$ cat src/rtl/gcd_sched_pkg.sv
// gcd_sched_pkg: shared state encoding and default sizing for the GCD scheduler
package gcd_sched_pkg;
    localparam int DEF_NUM_REQ        = 4;
    localparam int DEF_WIDTH          = 16;
    localparam int DEF_TIMEOUT_CYCLES = 1024;
    typedef enum logic [1:0] {IDLE, LOAD, RUN, RESP} state_t;
endpackage

$ cat src/rtl/gcd_scheduler_if.sv
// gcd_scheduler_if: requester, response and shared-GCD pins of the scheduler
interface gcd_scheduler_if import gcd_sched_pkg::*; #(
    parameter int NUM_REQ = DEF_NUM_REQ,
    parameter int WIDTH   = DEF_WIDTH
);
    logic [NUM_REQ-1:0]         req_valid;
    logic [NUM_REQ-1:0]         req_ready;
    logic [NUM_REQ*WIDTH-1:0]   req_a;
    logic [NUM_REQ*WIDTH-1:0]   req_b;
    logic                       resp_valid;
    logic                       resp_ready;
    logic [$clog2(NUM_REQ)-1:0] resp_id;
    logic [WIDTH-1:0]           resp_gcd;
    logic                       resp_error;
    logic                       busy;
    logic [WIDTH-1:0]           gcd_value1;
    logic [WIDTH-1:0]           gcd_value2;
    logic                       gcd_loading;
    logic [WIDTH-1:0]           gcd_result;
    logic                       gcd_valid;
    modport master (
        output req_valid, req_a, req_b, resp_ready, gcd_result, gcd_valid,
        input  req_ready, resp_valid, resp_id, resp_gcd, resp_error, busy,
               gcd_value1, gcd_value2, gcd_loading
    );
    modport slave (
        input  req_valid, req_a, req_b, resp_ready, gcd_result, gcd_valid,
        output req_ready, resp_valid, resp_id, resp_gcd, resp_error, busy,
               gcd_value1, gcd_value2, gcd_loading
    );
endinterface

$ cat src/rtl/rr_arbiter.sv
// rr_arbiter: round-robin pick of the first request at or above ptr, with wrap
module rr_arbiter #(
    parameter int NUM_REQ = 4
) (
    input  logic [NUM_REQ-1:0]         req,
    input  logic [$clog2(NUM_REQ)-1:0] ptr,
    input  logic                       en,
    output logic [NUM_REQ-1:0]         grant,
    output logic [$clog2(NUM_REQ)-1:0] idx
);
    localparam int IW = $clog2(NUM_REQ);
    logic hit;
    // scanning from the farthest offset down lets the nearest request win
    always_comb begin
        hit = 1'b0;
        idx = '0;
        for (int k = NUM_REQ - 1; k >= 0; k--) begin
            if (req[(int'(ptr) + k) % NUM_REQ]) begin
                hit = 1'b1;
                idx = IW'((int'(ptr) + k) % NUM_REQ);
            end
        end
        grant = (en && hit) ? {{(NUM_REQ-1){1'b0}}, 1'b1} << idx : '0;
    end
endmodule

$ cat src/rtl/gcd_scheduler.sv
// gcd_scheduler: shares one GCD unit among requesters, bypassing zero operands.
// GCD_SCHED_TIMEOUT_EN adds a RUN watchdog that aborts with resp_error.
module gcd_scheduler import gcd_sched_pkg::*; #(
    parameter int NUM_REQ        = DEF_NUM_REQ,
    parameter int WIDTH          = DEF_WIDTH,
    parameter int TIMEOUT_CYCLES = DEF_TIMEOUT_CYCLES
) (
    input logic            clock,
    input logic            reset,
    gcd_scheduler_if.slave bus
);
    localparam int IW = $clog2(NUM_REQ);
    state_t           state, state_n;
    logic [IW-1:0]    ptr, id, idx;
    logic [WIDTH-1:0] a, b, res, a_sel, b_sel;
    logic [NUM_REQ-1:0] grant;
    logic             err, take, zero, expire;

    rr_arbiter #(.NUM_REQ(NUM_REQ)) u_arb (
        .req   (bus.req_valid),
        .ptr   (ptr),
        .en    (state == IDLE && !reset),
        .grant (grant),
        .idx   (idx)
    );

    assign take  = |grant;
    assign a_sel = bus.req_a[idx*WIDTH +: WIDTH];
    assign b_sel = bus.req_b[idx*WIDTH +: WIDTH];
    assign zero  = a_sel == '0 || b_sel == '0;

`ifdef GCD_SCHED_TIMEOUT_EN
    localparam int CW = $clog2(TIMEOUT_CYCLES + 1);
    logic [CW-1:0] cnt;
    assign expire = state == RUN && !bus.gcd_valid && cnt == CW'(TIMEOUT_CYCLES - 1);
    always_ff @(posedge clock)
        if (reset) cnt <= '0;
        else cnt <= state == RUN ? cnt + 1'b1 : '0;
`else
    localparam int unused_timeout = TIMEOUT_CYCLES;
    assign expire = 1'b0;
`endif

    always_comb begin
        state_n = state;
        case (state)
            IDLE:    state_n = take ? (zero ? RESP : LOAD) : IDLE;
            LOAD:    state_n = RUN;
            RUN:     state_n = (bus.gcd_valid || expire) ? RESP : RUN;
            RESP:    state_n = bus.resp_ready ? IDLE : RESP;
            default: state_n = IDLE;
        endcase
    end

    always_ff @(posedge clock) begin
        if (reset) begin
            state <= IDLE;
            ptr   <= '0;
            id    <= '0;
            a     <= '0;
            b     <= '0;
            res   <= '0;
            err   <= 1'b0;
        end else begin
            state <= state_n;
            if (state == IDLE && take) begin
                a   <= a_sel;
                b   <= b_sel;
                id  <= idx;
                ptr <= idx == IW'(NUM_REQ - 1) ? '0 : idx + 1'b1;
                if (zero) res <= a_sel | b_sel;
            end
            if (state == RUN && bus.gcd_valid) res <= bus.gcd_result;
            else if (expire) begin
                res <= '0;
                err <= 1'b1;
            end
            if (state == RESP && bus.resp_ready) err <= 1'b0;
        end
    end

    assign bus.req_ready   = grant;
    assign bus.resp_valid  = state == RESP;
    assign bus.resp_id     = id;
    assign bus.resp_gcd    = res;
    assign bus.resp_error  = err;
    assign bus.busy        = state != IDLE;
    assign bus.gcd_loading = state == LOAD;
    assign bus.gcd_value1  = a;
    assign bus.gcd_value2  = b;
endmodule

$ cat src/flat_wrapper.sv
// flat-port wrapper written by rule: the top's interface ports become plain ports
module gcd_scheduler_flat import gcd_sched_pkg::*;
#(
    parameter int NUM_REQ        = DEF_NUM_REQ,
    parameter int WIDTH          = DEF_WIDTH,
    parameter int TIMEOUT_CYCLES = DEF_TIMEOUT_CYCLES
)
  (clock, reset, bus_req_valid, bus_req_a, bus_req_b, bus_resp_ready, bus_gcd_result, bus_gcd_valid, bus_req_ready, bus_resp_valid, bus_resp_id, bus_resp_gcd, bus_resp_error, bus_busy, bus_gcd_value1, bus_gcd_value2, bus_gcd_loading);
  gcd_scheduler_if #(.NUM_REQ(NUM_REQ), .WIDTH(WIDTH)) bus_i ();
  input logic clock;
  input logic reset;
  input wire logic [$bits(bus_i.req_valid)-1:0] bus_req_valid;
  input wire logic [$bits(bus_i.req_a)-1:0] bus_req_a;
  input wire logic [$bits(bus_i.req_b)-1:0] bus_req_b;
  input wire logic [$bits(bus_i.resp_ready)-1:0] bus_resp_ready;
  input wire logic [$bits(bus_i.gcd_result)-1:0] bus_gcd_result;
  input wire logic [$bits(bus_i.gcd_valid)-1:0] bus_gcd_valid;
  output wire logic [$bits(bus_i.req_ready)-1:0] bus_req_ready;
  output wire logic [$bits(bus_i.resp_valid)-1:0] bus_resp_valid;
  output wire logic [$bits(bus_i.resp_id)-1:0] bus_resp_id;
  output wire logic [$bits(bus_i.resp_gcd)-1:0] bus_resp_gcd;
  output wire logic [$bits(bus_i.resp_error)-1:0] bus_resp_error;
  output wire logic [$bits(bus_i.busy)-1:0] bus_busy;
  output wire logic [$bits(bus_i.gcd_value1)-1:0] bus_gcd_value1;
  output wire logic [$bits(bus_i.gcd_value2)-1:0] bus_gcd_value2;
  output wire logic [$bits(bus_i.gcd_loading)-1:0] bus_gcd_loading;
  assign bus_i.req_valid = bus_req_valid;
  assign bus_i.req_a = bus_req_a;
  assign bus_i.req_b = bus_req_b;
  assign bus_i.resp_ready = bus_resp_ready;
  assign bus_i.gcd_result = bus_gcd_result;
  assign bus_i.gcd_valid = bus_gcd_valid;
  assign bus_req_ready = bus_i.req_ready;
  assign bus_resp_valid = bus_i.resp_valid;
  assign bus_resp_id = bus_i.resp_id;
  assign bus_resp_gcd = bus_i.resp_gcd;
  assign bus_resp_error = bus_i.resp_error;
  assign bus_busy = bus_i.busy;
  assign bus_gcd_value1 = bus_i.gcd_value1;
  assign bus_gcd_value2 = bus_i.gcd_value2;
  assign bus_gcd_loading = bus_i.gcd_loading;
  gcd_scheduler #(.NUM_REQ(NUM_REQ), .WIDTH(WIDTH), .TIMEOUT_CYCLES(TIMEOUT_CYCLES)) u_core (.clock(clock), .reset(reset), .bus(bus_i));
endmodule
$ cat config.mk
export PLATFORM = asap7
export DESIGN_NAME = gcd_scheduler_flat
export DESIGN_NICKNAME = d
export VERILOG_FILES = /design/src/rtl/gcd_sched_pkg.sv /design/src/rtl/gcd_scheduler_if.sv /design/src/rtl/rr_arbiter.sv /design/src/rtl/gcd_scheduler.sv /design/src/flat_wrapper.sv
export SDC_FILE = /design/constraint.sdc
export NUM_CORES = 1
export LEC_CHECK = 0
export BUFFER_PORTS_ARGS = -buffer_cell BUFx2_ASAP7_75t_R
export CAP_MARGIN = 20
export CORE_ASPECT_RATIO = 0.8
export CORE_MARGIN = 2
export CORE_UTILIZATION = 40
export CORNER = BC
export CTS_BUF_LIST = BUFx16f_ASAP7_75t_R
export DETAILED_ROUTE_END_ITERATION = 7
export PLACE_DENSITY = 0.65
export SLEW_MARGIN = 20
export SYNTH_ARGS = -nofsm -noshare
export SYNTH_HDL_FRONTEND = slang
export SYNTH_SLANG_ARGS = --single-unit
export TNS_END_PERCENT = 1
$ cat constraint.sdc
# times in ps, capacitances in fF
create_clock -name clock -period 377 [get_ports clock]
set_input_delay 18.85 -clock clock [delete_from_list [all_inputs] [get_ports clock]]
set_output_delay 18.85 -clock clock [all_outputs]
set_load 0.5 [all_outputs]
$ cat asap7_excerpts/config.mk
# Excerpt of asap7/config.mk
# A value set with ?= is a default, which the design's own settings replace.
export DONT_USE_CELLS          = *x1p*_ASAP7* *xp*_ASAP7*
export DONT_USE_CELLS          += SDF* ICG*
export PLACE_DENSITY ?= 0.60
export MIN_ROUTING_LAYER       ?= M2
export MIN_CLK_ROUTING_LAYER   ?= M4
export MAX_ROUTING_LAYER       ?= M7
$ cat asap7_excerpts/tech.lef
# Excerpt of asap7/lef/asap7_tech_1x_201209.lef
LAYER M1
  TYPE ROUTING ;
  DIRECTION VERTICAL ;
  PITCH 0.036 ;
  WIDTH 0.018 ;
END M1
LAYER M2
  TYPE ROUTING ;
  DIRECTION HORIZONTAL ;
  WIDTH 0.018 ;
  PITCH 0.045 0.036 ;
END M2
LAYER M3
  TYPE ROUTING ;
  DIRECTION VERTICAL ;
  PITCH 0.036 ;
  WIDTH 0.018 ;
END M3
LAYER M4
  TYPE ROUTING ;
  DIRECTION HORIZONTAL ;
  PITCH 0.048 ;
  WIDTH 0.024 ;
END M4
LAYER M5
  TYPE ROUTING ;
  DIRECTION VERTICAL ;
  PITCH 0.048 ;
  WIDTH 0.024 ;
END M5
LAYER M6
  TYPE ROUTING ;
  DIRECTION HORIZONTAL ;
  PITCH 0.064 ;
  WIDTH 0.032 ;
END M6
LAYER M7
  TYPE ROUTING ;
  DIRECTION VERTICAL ;
  PITCH 0.064 ;
  WIDTH 0.032 ;
  TYPE ROUTING ;
  DIRECTION VERTICAL ;
END M7
# Excerpt of asap7/lef/asap7sc7p5t_28_R_1x_220121a.lef
SITE asap7sc7p5t
  CLASS CORE ;
  SIZE 0.054 BY 0.270 ;
END asap7sc7p5t
$ cat asap7_excerpts/setRC.tcl
# Excerpt of asap7/setRC.tcl
# kohm/um and fF/um, for estimates until the routed wires are extracted.
set_layer_rc -layer M2 -resistance 4.62311E-02 -capacitance 1.84542E-01
set_layer_rc -layer M3 -resistance 3.63251E-02 -capacitance 1.53955E-01
set_layer_rc -layer M4 -resistance 2.03083E-02 -capacitance 1.89434E-01
set_layer_rc -layer M5 -resistance 1.93005E-02 -capacitance 1.71593E-01
set_layer_rc -layer M6 -resistance 1.18619E-02 -capacitance 1.76146E-01
set_layer_rc -layer M7 -resistance 1.25311E-02 -capacitance 1.47030E-01
set_wire_rc -signal -resistance 3.23151E-02 -capacitance 1.73323E-01
set_wire_rc -clock -resistance 5.13971E-02 -capacitance 1.44549E-01
$ cat asap7_excerpts/cells.lib
/* Excerpt of the cell library that the flow read, with its values unchanged. Cells: for some kinds
   of gate, the type with the most total area after synthesis (run 1). It also covers part of the
   worst setup path after layout (run 1). Some of that path's arcs have their delay table, with only
   the index points near the path's slews and loads. Where several tables fit an arc's edges, the
   slowest sets its delay; tables that set no delay on this path are left out. Further tables are
   examples, with their first few index points only. All files have the units and conditions of the
   first. Other cells, attributes and tables are omitted. */
/* asap7/lib/NLDM/asap7sc7p5t_AO_RVT_FF_nldm_211120.lib.gz */
library (asap7sc7p5t_AO_RVT_FF_nldm_211120) {
  delay_model : table_lookup;
  capacitive_load_unit (1,ff);
  leakage_power_unit : "1pW";
  time_unit : "1ps";
  voltage_unit : "1V";
  input_threshold_pct_fall : 50;
  input_threshold_pct_rise : 50;
  nom_temperature : 0;
  nom_voltage : 0.77;
  output_threshold_pct_fall : 50;
  output_threshold_pct_rise : 50;
  slew_lower_threshold_pct_fall : 10;
  slew_lower_threshold_pct_rise : 10;
  slew_upper_threshold_pct_fall : 90;
  slew_upper_threshold_pct_rise : 90;
  operating_conditions (PVT_0P77V_0C) {
    process : 1;
    temperature : 0;
    voltage : 0.77;
  }
  lu_table_template (delay_template_7x7_x1) {
    variable_1 : input_net_transition;
    variable_2 : total_output_net_capacitance;
  }
  cell (AO211x2_ASAP7_75t_R) {
    area : 0.23328;
    pin (Y) {
      direction : output;
      function : "(A1 * A2) + (B) + (C)";
      max_capacitance : 92.16;
      timing () {
        related_pin : "A1";
        timing_sense : positive_unate;
        timing_type : combinational;
        cell_rise (delay_template_7x7_x1) {
          index_1 ("20, 40, 80");
          index_2 ("1.44, 2.88");
          values ( \
            "24.9326, 27.627", \
            "30.0757, 32.8025", \
            "37.5559, 40.2999" \
          );
        }
      }
    }
    pin (A1) {
      direction : input;
      capacitance : 0.99904;
    }
    pin (A2) {
      direction : input;
      capacitance : 0.946684;
    }
    pin (B) {
      direction : input;
      capacitance : 0.903784;
    }
    pin (C) {
      direction : input;
      capacitance : 0.944065;
    }
  }
  cell (AO221x2_ASAP7_75t_R) {
    area : 0.16038;
    pin (Y) {
      direction : output;
      function : "(A1 * A2) + (B1 * B2) + (C)";
      max_capacitance : 92.16;
      timing () {
        related_pin : "C";
        timing_sense : positive_unate;
        timing_type : combinational;
        when : "(A1 * !A2 * B1 * !B2)";
        cell_fall (delay_template_7x7_x1) {
          index_1 ("5, 10");
          index_2 ("11.52, 23.04, 46.08");
          values ( \
            "41.2124, 55.3756, 82.4121", \
            "42.3714, 56.5423, 83.5727" \
          );
        }
      }
    }
    pin (A1) {
      direction : input;
      capacitance : 0.523944;
    }
    pin (A2) {
      direction : input;
      capacitance : 0.489429;
    }
    pin (B1) {
      direction : input;
      capacitance : 0.570629;
    }
    pin (B2) {
      direction : input;
      capacitance : 0.537131;
    }
    pin (C) {
      direction : input;
      capacitance : 0.533998;
    }
  }
}
/* asap7/lib/NLDM/asap7sc7p5t_INVBUF_RVT_FF_nldm_220122.lib.gz */
library (asap7sc7p5t_INVBUF_RVT_FF_nldm_211120) {
  lu_table_template (delay_template_7x7_x1) {
    variable_1 : input_net_transition;
    variable_2 : total_output_net_capacitance;
  }
  cell (BUFx3_ASAP7_75t_R) {
    area : 0.08748;
    pin (Y) {
      direction : output;
      function : "A";
      max_capacitance : 92.16;
      timing () {
        related_pin : "A";
        timing_sense : positive_unate;
        timing_type : combinational;
        cell_fall (delay_template_7x7_x1) {
          index_1 ("40, 80");
          index_2 ("11.52, 23.04");
          values ( \
            "30.9357, 40.0614", \
            "37.8172, 47.0131" \
          );
        }
      }
    }
    pin (A) {
      direction : input;
      capacitance : 0.693513;
    }
  }
  cell (INVx1_ASAP7_75t_R) {
    area : 0.04374;
    leakage_power () {
      value : 32.6162;
    }
    pin (Y) {
      direction : output;
      function : "!A";
      max_capacitance : 46.08;
    }
    pin (A) {
      direction : input;
      capacitance : 0.683716;
    }
  }
}
/* asap7/lib/NLDM/asap7sc7p5t_OA_RVT_FF_nldm_211120.lib.gz */
library (asap7sc7p5t_OA_RVT_FF_nldm_211120) {
  lu_table_template (delay_template_7x7_x1) {
    variable_1 : input_net_transition;
    variable_2 : total_output_net_capacitance;
  }
  power_lut_template (power_template_7x7_x1) {
    variable_1 : input_transition_time;
    variable_2 : total_output_net_capacitance;
  }
  cell (OA211x2_ASAP7_75t_R) {
    area : 0.11664;
    leakage_power () {
      value : 109.87;
    }
    pin (Y) {
      direction : output;
      function : "(A1 * B * C) + (A2 * B * C)";
      max_capacitance : 92.16;
      internal_power () {
        related_pin : "C";
        when : "(!A1 * A2 * B)";
        rise_power (power_template_7x7_x1) {
          index_1 ("5, 10, 20");
          index_2 ("1.44, 2.88, 5.76");
          values ( \
            "0.241871, 0.248194, 0.257926", \
            "0.239628, 0.245737, 0.255553", \
            "0.236844, 0.242005, 0.245015" \
          );
        }
      }
    }
    pin (A1) {
      direction : input;
      capacitance : 0.541166;
    }
    pin (A2) {
      direction : input;
      capacitance : 0.570419;
    }
    pin (B) {
      direction : input;
      capacitance : 0.437017;
    }
    pin (C) {
      direction : input;
      capacitance : 0.447261;
    }
  }
  cell (OA31x2_ASAP7_75t_R) {
    area : 0.2187;
    pin (Y) {
      direction : output;
      function : "(A1 * B1) + (A2 * B1) + (A3 * B1)";
      max_capacitance : 92.16;
      timing () {
        related_pin : "A3";
        timing_sense : positive_unate;
        timing_type : combinational;
        cell_fall (delay_template_7x7_x1) {
          index_1 ("40, 80, 160");
          index_2 ("1.44, 2.88");
          values ( \
            "24.4162, 27.0126", \
            "29.6233, 32.3062", \
            "36.533, 39.4454" \
          );
        }
      }
    }
    pin (A1) {
      direction : input;
      capacitance : 0.976859;
    }
    pin (A2) {
      direction : input;
      capacitance : 0.981166;
    }
    pin (A3) {
      direction : input;
      capacitance : 1.15869;
    }
    pin (B1) {
      direction : input;
      capacitance : 0.556164;
    }
  }
}
/* asap7/lib/NLDM/asap7sc7p5t_SIMPLE_RVT_FF_nldm_211120.lib.gz */
library (asap7sc7p5t_SIMPLE_RVT_FF_nldm_250407) {
  lu_table_template (delay_template_7x7) {
    variable_1 : input_net_transition;
    variable_2 : total_output_net_capacitance;
  }
  cell (AND4x1_ASAP7_75t_R) {
    area : 0.10206;
    pin (Y) {
      direction : output;
      function : "(A * B * C * D)";
      max_capacitance : 46.08;
      timing () {
        related_pin : "C";
        timing_sense : positive_unate;
        timing_type : combinational;
        cell_rise (delay_template_7x7) {
          index_1 ("10, 20, 40");
          index_2 ("1.44, 2.88, 5.76");
          values ( \
            "24.868, 29.7015, 38.0986", \
            "26.2972, 31.1271, 39.5331", \
            "28.5882, 33.5261, 42.048" \
          );
        }
      }
    }
    pin (A) {
      direction : input;
      capacitance : 0.65759;
    }
    pin (B) {
      direction : input;
      capacitance : 0.613859;
    }
    pin (C) {
      direction : input;
      capacitance : 0.612111;
    }
    pin (D) {
      direction : input;
      capacitance : 0.630056;
    }
  }
  cell (NAND2x1_ASAP7_75t_R) {
    area : 0.08748;
    cell_leakage_power : 73.0228;
    leakage_power () {
      value : 73.0228;
    }
    pin (Y) {
      direction : output;
      function : "(!A) + (!B)";
      max_capacitance : 46.08;
    }
    pin (A) {
      direction : input;
      capacitance : 1.07898;
    }
    pin (B) {
      direction : input;
      capacitance : 1.08055;
    }
  }
  cell (OR3x1_ASAP7_75t_R) {
    area : 0.08748;
    cell_leakage_power : 72.8067;
    leakage_power () {
      value : 72.8067;
    }
    pin (Y) {
      direction : output;
      function : "(A) + (B) + (C)";
      max_capacitance : 46.08;
    }
    pin (A) {
      direction : input;
      capacitance : 0.653695;
    }
    pin (B) {
      direction : input;
      capacitance : 0.613187;
    }
    pin (C) {
      direction : input;
      capacitance : 0.646268;
    }
  }
}
/* asap7/lib/NLDM/asap7sc7p5t_SEQ_RVT_FF_nldm_220123.lib */
library (asap7sc7p5t_SEQ_RVT_FF_nldm_220123) {
  lu_table_template (delay_template_7x7) {
    variable_1 : input_net_transition;
    variable_2 : total_output_net_capacitance;
  }
  power_lut_template (passive_power_template_7x1) {
    variable_1 : input_transition_time;
  }
  cell (DFFHQNx1_ASAP7_75t_R) {
    area : 0.2916;
    leakage_power () {
      value : 150.698;
    }
    pin (QN) {
      direction : output;
      function : "IQN";
      max_capacitance : 46.08;
      timing () {
        related_pin : "CLK";
        timing_sense : non_unate;
        timing_type : rising_edge;
        cell_fall (delay_template_7x7) {
          index_1 ("5, 10, 20, 40");
          index_2 ("2.88, 5.76, 11.52");
          values ( \
            "41.5655, 50.4255, 65.2031", \
            "43.095, 51.954, 66.7169", \
            "45.8049, 54.6668, 69.46", \
            "49.7248, 58.5865, 73.3693" \
          );
        }
      }
    }
    pin (CLK) {
      direction : input;
      capacitance : 0.52201;
      internal_power () {
        when : "(!D * !QN)";
        fall_power (passive_power_template_7x1) {
          index_1 ("5, 10");
          values ( \
            "0.729938, 0.724046" \
          );
        }
      }
    }
    pin (D) {
      direction : input;
      capacitance : 0.62135;
    }
    ff (IQN,IQNN) {
      clocked_on : "CLK";
      next_state : "!D";
    }
  }
}
; Word-level counts from Yosys, hierarchy flattened
; Cells that the tools add are included.
[word_totals]
ram_bits = 0
regBits = 54
rom_bits = 0
output_inout_bits = 58
latch_bits = 0
in_bits = 152
mem_count = 0
elab_cells = 71
[op_classes]
n_bitwise = 4
shifts = 3
n_eq_ne = 4
div = 0
muxes = 29
reduce_logical = 17
magnitude_cmp = 4
add_sub_neg = 4
mul = 0
[ops]
columns = operator, count
row1 = 64-bit by 7-bit indexed part select with 16-bit output, 2
row2 = 16-bit 2-to-1 mux, 3
row3 = 16-bit zero test, 2
row4 = 2-bit 2-to-1 mux, 8
row5 = 16-bit bitwise OR, 1
row6 = 3-bit by 4-bit < comparator with 1-bit output (second input constant), 3
row7 = 1-bit 2-to-1 mux, 12
row8 = 1-bit binary-select mux with 2-bit select, 4
row9 = 2-bit one-hot mux with 4 select lines, 1
row10 = 2-bit equality test (second input constant), 3
row11 = 2-bit nonzero test, 3
row12 = 2-bit OR reduction, 3
row13 = 2-bit by 1-bit adder with 2-bit output (second input constant), 2
row14 = 2-bit adder (second input constant), 2
row15 = 1-bit logical AND, 4
row16 = 4-bit 2-to-1 mux, 1
row17 = 4-bit OR reduction, 1
row18 = 1-bit by 2-bit << shifter with 4-bit output (first input constant), 1
row19 = 1-bit bitwise AND (first input constant), 3
row20 = 2-bit by 3-bit < comparator with 1-bit output (second input constant), 1
row21 = 2-bit by 1-bit equality test with 1-bit output (second input constant), 1
row22 = 2-bit zero test, 1
row23 = 2-bit AND reduction, 1
row24 = 1-bit zero test, 1
row25 = 1-bit logical OR, 1

; Longest topological paths before layout
; Gate-level depths: netlist (run 1).
[depth]
depth_word = 16
depth_mapped = 14
mapped_depth_nobuf = 8

; Hierarchy
; A second synthesis (run 1) with hierarchy kept.
[unflattened]
hier_cells = 636
hier_area_um2 = 66.849
[modules_own_cells]
columns = mod, area_each_um2, n_inst, cells_each, seq_area_each_um2
row1 = gcd_scheduler, 64.458, 1, 611, 15.746
row2 = rr_arbiter, 2.391, 1, 25, 0.000

; Least setup slack after synthesis (run 1)
; Ideal clock, no wire load.
[synth_timing]
kind = reg-to-reg
start = register u_core.ptr[0]
end = register u_core.res[10] (netlist: u_core.bus.resp_gcd[10])
required_time_ps = 361.9
slack_ps = 62.2
synth_period_minus_slack_ps = 314.8
path_stages_with_launch = 13
arrival_time_ps = 299.7
setup_time_ps = 15.1
path_buffers = 4
cell_sequence = DFFHQNx1 > INVx1 > AND3x1 > BUFx2 > BUFx2 > OA31x2 > OAI21x1 > AND4x1 > AND5x2 > AO22x2 > BUFx6f > BUFx12f > AO211x2
[synth_via]
elab_chain_len = 14
elab_cells_between_ends = 39
classes_between = 3 x add/sub / 3 x shift / 23 x mux / 1 x bitwise / 9 x reduce/logical
[synth_rtl]
columns = element, line_no
row1 = "start, declared", gcd_scheduler.sv:14  ; logic [IW-1:0] ptr, id, idx;
row2 = "start signal, assigned", gcd_scheduler.sv:70  ; ptr <= idx == IW'(NUM_REQ - 1) ? '0 : idx + 1'b1;
row3 = "parallel branches: the longest is 14 deep, another holds 2-bit adder", -
row4 = "end signal, assigned", gcd_scheduler.sv:71  ; if (zero) res <= a_sel | b_sel;
row5 = "end signal, assigned", gcd_scheduler.sv:73  ; if (state == RUN && bus.gcd_valid) res <= bus.gcd_result;
row6 = "end, declared", gcd_scheduler.sv:15  ; logic [WIDTH-1:0] a, b, res, a_sel, b_sel;
; Several ways; the timed one is not identified. The select of a mux whose other input is x is not followed.
; A chain may end at the register's enable or synchronous reset.

; Worst setup path in the final report (run 1)
[layout_timing]
start = register u_core.ptr[1]
end = register u_core.res[1] (netlist: u_core.bus.resp_gcd[1])
; Same word-level chain as after synthesis.

; Use of the excerpt's cells after synthesis (run 1)
[synth_cell_usage]
columns = lib_cell, count, total_area_um2
row1 = DFFHQNx1, 54, 15.746
row2 = OA211x2, 100, 11.664
row3 = OA31x2, 48, 10.498
row4 = OR3x1, 66, 5.774
row5 = NAND2x1, 62, 5.424
row6 = INVx1, 110, 4.811
row7 = AO211x2, 16, 3.732
row8 = AND4x1, 21, 2.143
row9 = BUFx3, 12, 1.050
row10 = other types (18), 225, 24.844
row11 = all cells, 714, 85.687

; Slew, load and delay along the final worst setup path (run 1)
; Loads are pin plus wire capacitance. Wire resistance can move a delay away from a plain table lookup.
[layout_launch]
kind = reg-to-reg
launch_clock_arrival_ps = 32.8
[layout_path_arcs]
columns = lib_cell, pins, edge_in_out, input_wire_delay_ps, input_slew_ps, fanout, output_load_fF, cell_delay_ps, out_arrival_ps
row1 = DFFHQNx1, CLK -> QN, rise -> fall, 0.0, 10.7, 8, 6.34, 53.4, 86.1
row2 = AND3x1, B -> Y, fall -> fall, 0.6, 42.3, 1, 0.65, 18.9, 105.7
row3 = AO221x2, C -> Y, fall -> fall, 0.1, 6.7, 12, 14.95, 44.2, 149.9
row4 = BUFx3, A -> Y, fall -> fall, 0.9, 47.3, 16, 20.53, 37.6, 188.4
row5 = OA31x2, A3 -> Y, fall -> fall, 3.8, 42.5, 1, 1.14, 24.2, 216.4
row6 = OAI21x1, A2 -> Y, fall -> rise, 0.1, 8.7, 2, 1.99, 11.8, 228.2
row7 = AND4x1, C -> Y, rise -> rise, 0.2, 21.7, 1, 1.61, 27.0, 255.4
row8 = AND5x2, D -> Y, rise -> rise, 0.2, 15.9, 2, 1.48, 30.9, 286.5
row9 = AO22x2, A1 -> Y, rise -> rise, 0.2, 12.1, 17, 20.61, 41.3, 327.9
row10 = AO211x2, A1 -> Y, rise -> rise, 7.9, 74.6, 1, 0.76, 35.3, 371.1
[layout_path_end]
arrival_time_ps = 371.2
required_time_ps = 401.3
slack_ps = 30.1

==> results.py, run 1 <==
metrics = {
    "finish": {
        "synthToLayoutAreaGrowth_pct": 17.76,
        "mostFrequentLayoutCells": "BUFx2, INVx1, OA211x2",
        "drive_gt1_share_pct": 47.87,
        "final_cells": 963,
        "insertedDiodeCount": 0,
        "layout_commonest_cell": "BUFx2",
        "final_nets": 1020,
        "num-fill-cells": 1141,
    },
    "global_route": {
        "grt_max_degree": 59,
        "grt_usage_pct": 9.038,
        "grt-ovfl-total": 0,
        "grt_pass1_vias": 6681,
        "grt_pass1_wl_um": 3946,
    },
    "pwr": {
        "power_density_nw_per_um2": 12010,
        "vdd_drop_max_uv": 4106,
        "leakagePower_uw": 0.05978,
    },
    "detailed_routing": {
        "drt_iter0_drc": 325,
        "wl_m3_um": 1173,
        "wl_m4_um": 372,
        "num_vias": 7747,
        "antenna_left": 0,
        "post_drt_via_cell_ratio": 8.045,
        "drt_wl_total_um": 2779,
        "drt-pass1-iter-count": 4,
        "drc_errors": 0,
        "wire_per_inst_um": 2.886,
        "wl_m2_um": 1028,
    },
    "flow_run": {
        "cap_viol_max_count": 0,
    },
    "worst_setup_path": {
        "r2r_start": "u_core.ptr[1]$_SDFFE_PP0P_",
        "cp-start-kind": "register",
        "critPathLaunch": "u_core.ptr[1]$_SDFFE_PP0P_",
        "cp_max_fo": 17,
        "crit_path_end_kind": "register",
        "cp.required_ps": 401,
        "crit_type": "reg -> reg",
        "arrival_ps": 371,
    },
    "clock_tree": {
        "cts_resized": 0,
        "cts_inserted_buffers": 5,
        "cts_setup_buffers": 0,
        "cts_tree": "done",
        "cts_sinks": 54,
        "cts_hold_buffers": 0,
        "clockBufferDepth": 2,
        "clk_latency_ps": 33,
        "clockRootBuffer": "BUFx16f",
        "htree_levels": 2,
        "clk_pin_slew_ps": 11,
    },
    "synth": {
        "yosys_register_bits": 54,
        "synth_area_um2": 85.69,
        "seq_area_frac_synth_pct": 18.38,
        "postSynthAreaPerCell_um2": 0.1200,
        "yosys_warnings": 1,
        "synth.net_count": 866,
        "synth_cell_types": 27,
        "synth_cells": 714,
    },
    "timing": {
        "max_freq_ghz": 2.883,
        "finalCriticalPeriod_ps": 346.9,
        "rsz0062_at_grt": "false",
        "worstMarginPinSlew_ps": 175.1,
        "fin_skew_ps": 2.554,
        "drv_slew": 0,
        "setup_viol": 0,
        "final.setup.tns_ps": 0,
        "finalHoldViolCount": 0,
        "finalCritPeriodShare_pct": 92.01,
        "slew_headroom_pct": 45.29,
    },
    "floorplanning": {
        "core_area_um2": 206.9,
        "initial_core_util_pct": 41.40,
        "io_pins": 210,
        "rows": 47,
        "die_area_um2": 348.0,
        "die_w_um": 20.36,
        "fp.dieH_um": 17.09,
    },
    "placement": {
        "io_buffers": 208,
        "post-dp-hpwl_um": 2185,
        "gp_congestion": 0.5871,
        "dp_cells": 955,
    },
    "min_path": {
        "hp-class": "in -> reg",
        "min_from": "bus_resp_ready",
    },
    "outcome": {
        "status": "completed",
    },
}
==> layer usage <==
| metal | track usage (%) | up-vias | part of all wire (%) |
|---|---|---|---|
| M1 | - | 2926 | - |
| M2 | 20.66 | 4053 | 37 |
| M3 | 15.69 | 622 | 42 |
| M4 | 4.261 | 146 | 13 |
| M5 | 3.825 | 0 | 7.3 |
| M6 | 0 | 0 | 0 |
| M7 | 0 | - | 0 |
==> layout make-up <==
| cell class | instances | area, µm² | share of cell area, % |
|---|---|---|---|
| multi-input combinational | 466 | 57.97 | 57.45 |
| timing repair buffer | 230 | 17.50 | 17.34 |
| inverter | 110 | 4.811 | 4.768 |
| tie | 1 | 0.04374 | 0.04335 |
| clock buffer | 5 | 1.604 | 1.589 |
| sequential | 54 | 15.75 | 15.60 |
| clock inverter | 3 | 0.4957 | 0.4913 |
| tap | 94 | 2.741 | 2.716 |
==> stage by stage <==
stage	setup slack (ps)	total power [µW]	instance area, µm²	hold WS (ps)	util (%)
floorplan	62.22	869.2	85.69	31.52	-
global placement	35.43	992.0	98.81	44.69	47.75
detailed placement	34.09	991.3	98.81	45.40	47.75
CTS	37.73	1209	100.9	8.388	48.76
global route	25.70	1247	100.9	10.61	48.76
finish	30.13	1212	100.9	9.149	48.76
==> final timing paths <==
check / end / depth (start not counted) / slack, ps
worst min-delay path: u_core.state[1]$_SDFF_PP0_ / 3 / 9
worst max register to register: u_core.bus.resp_gcd[1]$_SDFFE_PP0P_ / 9 / 30
worst min register to register: u_core.bus.resp_id[0]$_SDFFE_PP0P_ / 2 / 50
worst max-delay path: u_core.bus.resp_gcd[1]$_SDFFE_PP0P_ / 9 / 30
==> state kept, by name (all words and copies together) (netlist names) <==
signal	count
u_core.bus.resp_gcd	16
u_core.bus.gcd_value1	16
u_core.bus.gcd_value2	16
u_core.ptr	2
u_core.bus.resp_id	2
u_core.state	2
==> where the power goes <==
| part | switching [µW] | internal [µW] |
|---|---|---|
| clock network | 94.7 | 127 |
| registers | 32.5 | 281 |
| logic | 358 | 319 |
| total | 485 | 727 |
==> kinds of logic (layout without fill, tap and decap cells) <==
logic type	Yosys count	after routing	synth area share [%]
xor gates and xnor gates	1	1	0.1872
DFF	54	54	18.38
buffers and inverters	193	348	14.11
other	1	1	0.05105
AOI/OAI and AO/OA	257	257	44.50
and+or+nand+nor	208	208	22.78
==> critical path, cell delays in order, from the launching register on <==
cell,delay (ps)
DFFHQNx1,53
AND3x1,19
AO221x2,44
BUFx3,38
OA31x2,24
OAI21x1,12
AND4x1,27
AND5x2,31
AO22x2,41
AO211x2,35
==> synth_stat cells (all sizes together) <==
cell / instances / area (µm²)
AND2: 2 / 0.1750
OA21: 3 / 0.3062
DFFHQN: 54 / 15.75
AND4: 21 / 2.143
OR3: 66 / 5.774
TIELO: 1 / 0.04374
AO22: 1 / 0.1458
BUF: 83 / 7.275
AO221: 2 / 0.2916
OA211: 100 / 11.66
OAI21: 48 / 5.599
AND3: 40 / 3.499
INV: 110 / 4.811
NAND2: 62 / 5.424
NOR2: 3 / 0.2624
AOI221: 17 / 3.470
OA31: 48 / 10.50
NAND3: 1 / 0.1604
AO21: 5 / 0.4374
AO211: 16 / 3.732
OR4: 9 / 0.9185
AO32: 17 / 1.983
AND5: 4 / 1.166
XNOR2: 1 / 0.1604
No activity file was read; power rests on OpenSTA's default activity.
==> run 2, diff against run 1 <==
- BUFFER_PORTS_ARGS: -buffer_cell BUFx2_ASAP7_75t_R -> not set
- CORE_MARGIN: 2 -> 1
- DONT_BUFFER_PORTS: not set -> 1
- PLACE_DENSITY: 0.65 -> 0.56
==> run 2 against run 1 <==
Cell count decreased by 21%. Highest routed layer unchanged. Power decreased by 5.0%. Critical path type unchanged. Sequential power about the same. Fmax decreased by 1.3%. Sequential share of layout area increased by 2.6 points. Global-route usage increased by 1.4 points. Critical endpoint unchanged.
==> results.py, run 2 (synthesized netlist as in run 1, its figures left out) <==
metrics = {
    "floorplanning": {
        "core_area_um2": 211.4,
        "io_pins": 210,
        "rows": 48,
        "die_area_um2": 277.1,
        "fp.dieH_um": 15.09,
        "die_w_um": 18.36,
        "initial_core_util_pct": 40.54,
    },
    "pwr": {
        "leakagePower_uw": 0.05095,
        "vdd_drop_max_uv": 4999,
        "power_density_nw_per_um2": 13320,
    },
    "timing": {
        "worstMarginPinSlew_ps": 151.4,
        "worst_slack_ps": 25.55,
        "rsz0062_at_grt": "false",
        "drv_slew": 0,
        "setup_viol": 0,
        "finalCriticalPeriod_ps": 351.4,
        "finalCritPeriodShare_pct": 93.22,
        "finalHoldViolCount": 0,
        "slew_headroom_pct": 52.68,
        "max_freq_ghz": 2.845,
        "holdWs_ps": 1.669,
        "final.setup.tns_ps": 0,
        "fin_skew_ps": 2.771,
    },
    "min_path": {
        "holdPathStages": 2,
        "hp-class": "in -> reg",
    },
    "detailed_routing": {
        "num_vias": 6932,
        "drc_errors": 0,
        "drt_iter0_drc": 233,
        "antenna_left": 0,
        "post_drt_via_cell_ratio": 9.073,
        "drt-pass1-iter-count": 4,
        "drt_wl_total_um": 2527,
        "wire_per_inst_um": 3.308,
    },
    "worst_setup_path": {
        "cp-start-kind": "register",
        "arrival_ps": 375,
        "crit_type": "reg -> reg",
        "crit_buf_inv": 1,
        "path_cells": "AND3x1 -> AO221x2 -> BUFx6f -> OA31x2 -> OAI21x1 -> AND4x1 -> AND5x2 -> AO22x2 -> AO211x2",
        "rr_worst_depth": 9,
        "slowest_stage": "DFFHQNx1",
        "crit_path_end_kind": "register",
        "worst-path-stages": 9,
        "cp_max_fo": 18,
        "cp.required_ps": 401,
        "cp_slowest_stage_delay_ps": 53,
        "cp_top_family": "compound AO/OA/AOI/OAI gates",
    },
    "finish": {
        "mostFrequentLayoutCells": "INVx1, OA211x2, OR3x1",
        "layout_commonest_cell": "INVx1",
        "insertedDiodeCount": 0,
        "final_nets": 819,
        "drive_gt1_share_pct": 32.04,
        "num-fill-cells": 1051,
        "synthToLayoutAreaGrowth_pct": 0.8673,
    },
    "global_route": {
        "grt_usage_pct": 10.40,
        "grt_pass1_vias": 6139,
        "grt_pass1_wl_um": 3602,
        "grt_max_degree": 86,
        "grt-ovfl-total": 0,
    },
    "placement": {
        "gp_congestion": 0.5613,
        "place_ws_ps": 32.99,
        "post-dp-hpwl_um": 1942,
        "io_buffers": 0,
    },
    "clock_tree": {
        "clockRootBuffer": "BUFx16f",
        "htree_levels": 2,
        "clk_latency_ps": 34,
        "cts_inserted_buffers": 5,
        "clk_pin_slew_ps": 12,
        "clockBufferDepth": 2,
        "cts_sinks": 54,
        "cts_setup_buffers": 0,
        "cts_tree": "done",
    },
    "flow_run": {
        "cap_viol_max_count": 0,
    },
    "outcome": {
        "status": "completed",
    },
}
run 2: layout make-up:
type / instances / area [µm²] / area share (%)
inverter: 110 / 4.811 / 5.567
tie: 1 / 0.04374 / 0.05061
clock inverter: 2 / 0.1166 / 0.1350
sequential: 54 / 15.75 / 18.22
multi-input combinational: 466 / 57.97 / 67.07
clock buffer: 6 / 1.925 / 2.227
timing repair buffer: 29 / 3.018 / 3.492
tap: 96 / 2.799 / 3.239
run 2: repair_timing:
action                     4_1_cts  5_1_grt
setup endpoints to repair        0        0
hold endpoints to repair         2        0
gates resized for setup          0        0
hold buffers                     3        0
run 2: worst paths after layout:
kind                                                            start                               endpoint  slack, ps
worst max-delay path                       u_core.ptr[1]$_SDFFE_PP0P_    u_core.bus.resp_gcd[1]$_SDFFE_PP0P_         26
worst min register to register  u_core.bus.gcd_value1[2]$_SDFFE_PP0P_  u_core.bus.gcd_value1[2]$_SDFFE_PP0P_         57
worst max register to register             u_core.ptr[1]$_SDFFE_PP0P_    u_core.bus.resp_gcd[1]$_SDFFE_PP0P_         26
worst min-delay path                               bus_gcd_result[15]   u_core.bus.resp_gcd[15]$_SDFFE_PP0P_          2
run 2: where the power goes:
group	switching [µW]	internal, µW	total [µW]
Clock	87.6	147	234
Combinational	334	268	602
Sequential	33.1	281	314
Total	455	696	1150
run 2: routing by layer:
layer	GRT usage, %	wire, µm	up-vias
M5	3.754	169	0
M7	0	0	-
M4	5.552	334	124
M6	0	0	0
M2	23.12	937	3724
M3	18.71	1085	560
M1	-	-	2524
run 2: per-stage QoR:
step	utilization, %	power (µW)	std cells	instance area (µm²)
2_1_floorplan	-	869.2	714	85.69
3_3_place_gp	39.66	913.3	751	83.82
3_5_place_dp	39.66	917.4	751	83.82
4_1_cts	40.73	1150	762	86.08
5_1_grt	40.89	1185	764	86.43
6_report	40.89	1151	764	86.43
